**config.mk**
```make
export PLATFORM = ihp-sg13g2
export DESIGN_NAME = branch_predictor
export DESIGN_NICKNAME = d
export VERILOG_FILES = /design/src/rtl/branch_predictor_pkg.sv /design/src/rtl/branch_predictor_sat_counter.sv /design/src/rtl/branch_predictor.sv
export SDC_FILE = /design/constraint.sdc
export NUM_CORES = 2
export LEC_CHECK = 0
export ABC_CLOCK_PERIOD_IN_PS = 3250
export BUFFER_PORTS_ARGS = -buffer_cell sg13g2_buf_2
export CAP_MARGIN = 20
export CORE_MARGIN = 22
export CORE_UTILIZATION = 30
export CTS_CLUSTER_SIZE = 7
export DETAILED_ROUTE_END_ITERATION = 12
export GPL_TIMING_DRIVEN = 0
export PLACE_DENSITY = 0.44
export RECOVER_POWER = 25
export SYNTH_ARGS = -nofsm -noshare
export SYNTH_HDL_FRONTEND = slang
export SYNTH_SLANG_ARGS = --single-unit
export TNS_END_PERCENT = 30
```
**constraint.sdc**
```tcl
create_clock -name clk -period 3.25 [get_ports clk]
set_input_delay 0.65 -clock clk [delete_from_list [all_inputs] [get_ports clk]]
set_output_delay 0.65 -clock clk [all_outputs]
set_load 0.01 [all_outputs]
```
**src/rtl/branch_predictor_pkg.sv**
```systemverilog
// Shared predictor types: counter-width limits, counter reset/allocate
// constants and the table entry record.
package branch_predictor_pkg;

   localparam int CTR_BITS_MIN = 1;
   localparam int CTR_BITS_MAX = 4;
   // Widest tag occurs with a 2-entry table: pc[31:3].
   localparam int TAG_BITS_MAX = 29;

   // Fields are sized for the widest legal configuration; narrower
   // configurations store zero-extended tags and counters.
   typedef struct packed {
      logic                    valid;
      logic [TAG_BITS_MAX-1:0] tag;
      logic [31:0]             target;
      logic [CTR_BITS_MAX-1:0] ctr;
   } bp_entry_t;

   // Value given to a freshly allocated entry.
   function automatic logic [CTR_BITS_MAX-1:0] ctr_weak_taken(input int bits);
      return CTR_BITS_MAX'(1 << (bits - 1));
   endfunction

   // Value every counter takes at reset.
   function automatic logic [CTR_BITS_MAX-1:0] ctr_weak_not_taken(input int bits);
      return CTR_BITS_MAX'((1 << (bits - 1)) - 1);
   endfunction

endpackage

```
**src/rtl/branch_predictor_sat_counter.sv**
```systemverilog
// Saturating up/down counter next-state logic; holds when neither
// inc nor dec is set and never wraps at either end.
module sat_counter
   import branch_predictor_pkg::*;
#(
   parameter int W = 2
) (
   input  logic [W-1:0] cnt,
   input  logic         inc,
   input  logic         dec,
   output logic [W-1:0] nxt
);

   // Step toward the requested direction unless already at the rail.
   always_comb begin
      nxt = cnt;
      if (inc && (cnt != '1))
         nxt = cnt + 1'b1;
      else if (dec && (cnt != '0))
         nxt = cnt - 1'b1;
   end

endmodule

```
**src/rtl/branch_predictor.sv**
```systemverilog
// Direct-mapped BTB with per-entry saturating direction counters.
// Bimodal when GHR_BITS=0, gshare (pc index XOR global history) otherwise.
// Lookup is combinational; updates land on the next rising edge.
module branch_predictor
   import branch_predictor_pkg::*;
#(
   parameter int NUM_ENTRIES = 16,
   parameter int CTR_BITS    = 2,
   parameter int GHR_BITS    = 0
) (
   input  logic        clk,
   input  logic        reset,
   input  logic [31:0] pred_pc,
   output logic        pred_hit,
   output logic        pred_taken,
   output logic [31:0] pred_target,
   input  logic        update_valid,
   input  logic [31:0] update_pc,
   input  logic        update_taken,
   input  logic [31:0] update_target
);

   localparam int IDX = $clog2(NUM_ENTRIES);
   localparam int GW  = (GHR_BITS > 0) ? GHR_BITS : 1;

   logic [GW-1:0]           ghr;
   logic [IDX-1:0]          ghr_x;
   bp_entry_t               tbl [NUM_ENTRIES];
   logic [IDX-1:0]          l_idx, u_idx;
   logic [TAG_BITS_MAX-1:0] l_tag, u_tag;
   bp_entry_t               l_ent, u_ent;
   logic                    u_hit;
   logic [CTR_BITS-1:0]     ctr_nxt [NUM_ENTRIES];
   logic                    unused_bits;

   // History only participates in gshare mode; prediction uses the
   // current (committed) history, never a speculative one.
   assign ghr_x = (GHR_BITS == 0) ? '0 : IDX'(ghr);

   assign l_idx = pred_pc[IDX+1:2] ^ ghr_x;
   assign l_tag = TAG_BITS_MAX'(pred_pc[31:IDX+2]);
   assign u_idx = update_pc[IDX+1:2] ^ ghr_x;
   assign u_tag = TAG_BITS_MAX'(update_pc[31:IDX+2]);

   // Reads see the registered table, so a same-cycle update to the
   // looked-up entry is not visible until the following cycle.
   assign l_ent       = tbl[l_idx];
   assign u_ent       = tbl[u_idx];
   assign pred_hit    = l_ent.valid && (l_ent.tag == l_tag);
   assign pred_taken  = pred_hit && l_ent.ctr[CTR_BITS-1];
   assign pred_target = pred_taken ? l_ent.target : pred_pc + 32'd4;
   assign u_hit       = u_ent.valid && (u_ent.tag == u_tag);

   // One counter stepper per entry; only the hit entry is stepped.
   for (genvar i = 0; i < NUM_ENTRIES; i++) begin : g_ctr
      logic sel;
      assign sel = update_valid && u_hit && (u_idx == IDX'(i));
      sat_counter #(.W(CTR_BITS)) u_ctr (
         .cnt (tbl[i].ctr[CTR_BITS-1:0]),
         .inc (sel && update_taken),
         .dec (sel && !update_taken),
         .nxt (ctr_nxt[i])
      );
   end

   // Table and history state; reset wins over a simultaneous update.
   always_ff @(posedge clk) begin
      if (reset) begin
         ghr <= '0;
         for (int i = 0; i < NUM_ENTRIES; i++) begin
            tbl[i].valid  <= 1'b0;
            tbl[i].tag    <= '0;
            tbl[i].target <= '0;
            tbl[i].ctr    <= ctr_weak_not_taken(CTR_BITS);
         end
      end else begin
         for (int i = 0; i < NUM_ENTRIES; i++)
            tbl[i].ctr <= CTR_BITS_MAX'(ctr_nxt[i]);
         if (update_valid) begin
            if (u_hit) begin
               if (update_taken)
                  tbl[u_idx].target <= update_target;
            end else if (update_taken) begin
               // Taken miss replaces whatever occupied the slot.
               tbl[u_idx].valid  <= 1'b1;
               tbl[u_idx].tag    <= u_tag;
               tbl[u_idx].target <= update_target;
               tbl[u_idx].ctr    <= ctr_weak_taken(CTR_BITS);
            end
            if (GHR_BITS > 0)
               ghr <= GW'({ghr, update_taken});
         end
      end
   end

   // Low PC bits and some record fields are intentionally not consumed.
   assign unused_bits = ^{pred_pc[1:0], update_pc[1:0], u_ent.ctr,
                          u_ent.target, l_ent.ctr};

endmodule

```
==> flow_summary.ini <==
[status]
outcome = finished with violations
violations = max-fanout violations, negative setup slack

[synth]
ys_ff_latch = 976
ys_seq_area_share_pct = 47.3
ys_warn_count = 1
syn_area_um2 = 101000
syn_inst = 5425
avgSynthCellArea_um2 = 18.6
synth_cell_types = 39

[timing]
fin_crit_sh_pct = 134
fin_crit_ns = 4.35
max_freq_ghz = 0.230
hold_viol = 0
rsz0062_at_grt = yes
tightestPinTransition_ns = 0.637
slew_headroom_pct = 74.6
fin_skew_ns = 0.0209
slew_violations = 0
fin_ws_ns = -1.10
drv_fanout = 2
finalSetupViolations = 896

[routing]
vias_per_cell = 6.60
vias = 47700
drt_drc_violations_left = 0
drt_iter0_drc = 3449
drt_pass1_iterations = 5
wire_per_inst_um = 55.7
ant_nets = 0
routed_wl_mm = 403

[place]
hpwl_mm = 328
dpl.cell_count = 6944
place_congestion = 0.519
port_buffers = 55

[cts]
clock_latency_ns = 0.45
clockBufferDepth = 4
tritoncts = built
root_buffer = buf_16
clock-sinks = 976
cts_buffers = 189
h-tree-depth = 5
clkTransAtPathRegs_ns = 0.02

[die]
well_tap_count = 0
ios = 134
start_util_pct = 30.1
core-area_um2 = 336000
core.rowCount = 153
die_area_um2 = 390000
fp.dieH_um = 625
die_x_um = 625

[final_layout]
fillers = 20900
largest_reg_flops = 976
area_growth_pct = 23.6
final_cell_mix = 1443 x nand2_1, 976 x dfrbpq_1, 976 x tiehi
final_common_cell = nand2_1
top_regs = tbl: 976 flops
fin_util_pct = 37.3
instances_no_fill = 7226
layout-drive-gt1-share_pct = 9.75
top_register = tbl
fin_nets = 7312

[critical_path]
cp-start-kind = input pin
cp_data_arrival_time_ns = 3.70
crit_path_end_kind = output port
worstPathRequired_ns = 2.60
critPathKind = input pin to output port
cp_max_fo = 8

[global_route]
grt-ovfl-total = 0
grt_pass1_vias = 47700
grt_first_pass_wirelength_mm = 520
grt_max_degree = 17
grt_antenna_before_repair = 9
grt_use_total_pct = 13.0

[power_and_ir_drop]
power_leakage_uw = 13.9
p_per_area_nw_per_um2 = 259
peakVddDrop_v = 0.00620

[flow_run]
max-cap-violations = 0

[min_path]
min_path_type = flip-flop to flip-flop
report_power, final:
part | internal [µW] | switching [µW] | total [µW]
Clock | 9000 | 4530 | 13500
Sequential | 16400 | 54.0 | 16500
Combinational | 979 | 1430 | 2410
path summary, 6_finish.rpt:
path | slack (ns) | depth (start not counted) | endpoint | from
max reg2reg | 0.35 | 21 | tbl[2][1]$_SDFFE_PP1P_ | tbl[2][35]$_DFFE_PP_
min reg2reg | 0.30 | 2 | tbl[3][5]$_DFFE_PP_ | tbl[3][5]$_DFFE_PP_
max | -1.10 | 18 | pred_target[27] | pred_pc[3]
min | 0.30 | 2 | tbl[3][5]$_DFFE_PP_ | tbl[3][5]$_DFFE_PP_
cell families (layout without fill, tap and decap cells):
group                     after synthesis  in the layout  synth area share (%)
other                                   1            979               0.00718
muxes                                 766            766                  20.9
DFF                                   976            976                  47.3
and+or+nand+nor                      2047           2047                  15.8
xor gates and xnor gates               76             76                  1.09
buffers and inverters                 669           1492                  6.70
AOI/OAI and AO/OA                     890            890                  8.15
Yosys cell counts (all sizes together):
cell       n  area [µm²]
a21o      23         292
a21oi     71         644
a221oi    10         145
a22oi     20         217
and2      20         183
and3       7        88.9
and4       8         118
buf      606        6440
dfrbpq   976       47800
inv       63         345
mux2     401        7280
mux4     365       13900
nand2   1448       10500
nand2b    37         336
nand3     31         281
nand3b     2        25.4
nand4     23         250
nor2     107         784
nor2b    256        2320
nor3      62         577
nor4      24         294
o21ai    766        6950
or2       15         136
or3        4        50.8
or4        3        43.5
tiehi      1        7.26
xnor2     59         856
xor2      17         247
layout make-up:
type | count | area, µm² | share of cell area, %
Sequential cell | 976 | 47800 | 38.2
Multi-Input combinational cell | 3779 | 46700 | 37.4
Clock buffer | 201 | 9120 | 7.29
Tie cell | 976 | 7080 | 5.66
Timing Repair Buffer | 623 | 7000 | 5.60
Buffer | 604 | 6930 | 5.54
Inverter | 63 | 376 | 0.300
Antenna cell | 3 | 16.3 | 0.0131
Clock inverter | 1 | 10.9 | 0.00871
timing repair:
item                                    in CTS  in global routing
pin swaps                                   23                 27
hold buffers                                 0                  0
gates resized for setup                    402                108
endpoints found under the setup margin     873                401
setup buffers                               59                 35
worst max-delay path, stage by stage:
cell and delay [ns]:
buf_16 0.06, buf_16 0.06, buf_16 0.07, buf_1 0.09, buf_2 0.21, buf_4 0.28, mux4_1 0.25, mux4_1 0.28
xnor2_1 0.10, nand4_1 0.48, nor3_2 0.25, nand3_1 0.15, nand2b_2 0.16, buf_8 0.12, buf_16 0.08, buf_16 0.08
mux2_2 0.21, buf_2 0.12
per-stage QoR:
step / hold WS [ns] / TNS (ns) / worst slack [ns] / instance area [µm²] / power [µW]
global route: 0.228 / -556.12 / -1.12 / 125000 / 33000
finish: 0.297 / -597.63 / -1.10 / 125000 / 32400
global placement: 0.287 / -174.48 / -1.99 / 109000 / 18600
CTS: 0.239 / -34.62 / -1.05 / 124000 / 32300
detailed placement: 0.290 / -1760.62 / -3.30 / 112000 / 18800
floorplan: 0.277 / 0 / 0.219 / 108000 / 17900
layer usage:
metal	GRT usage (%)	wire length (µm)	vias up
Metal3	24.4	207000	1684
Metal5	0.430	4300	-
Metal4	0.729	18300	126
Metal2	26.5	174000	23400
Metal1	-	-	22500
No activity file was read; power rests on OpenSTA's default activity.
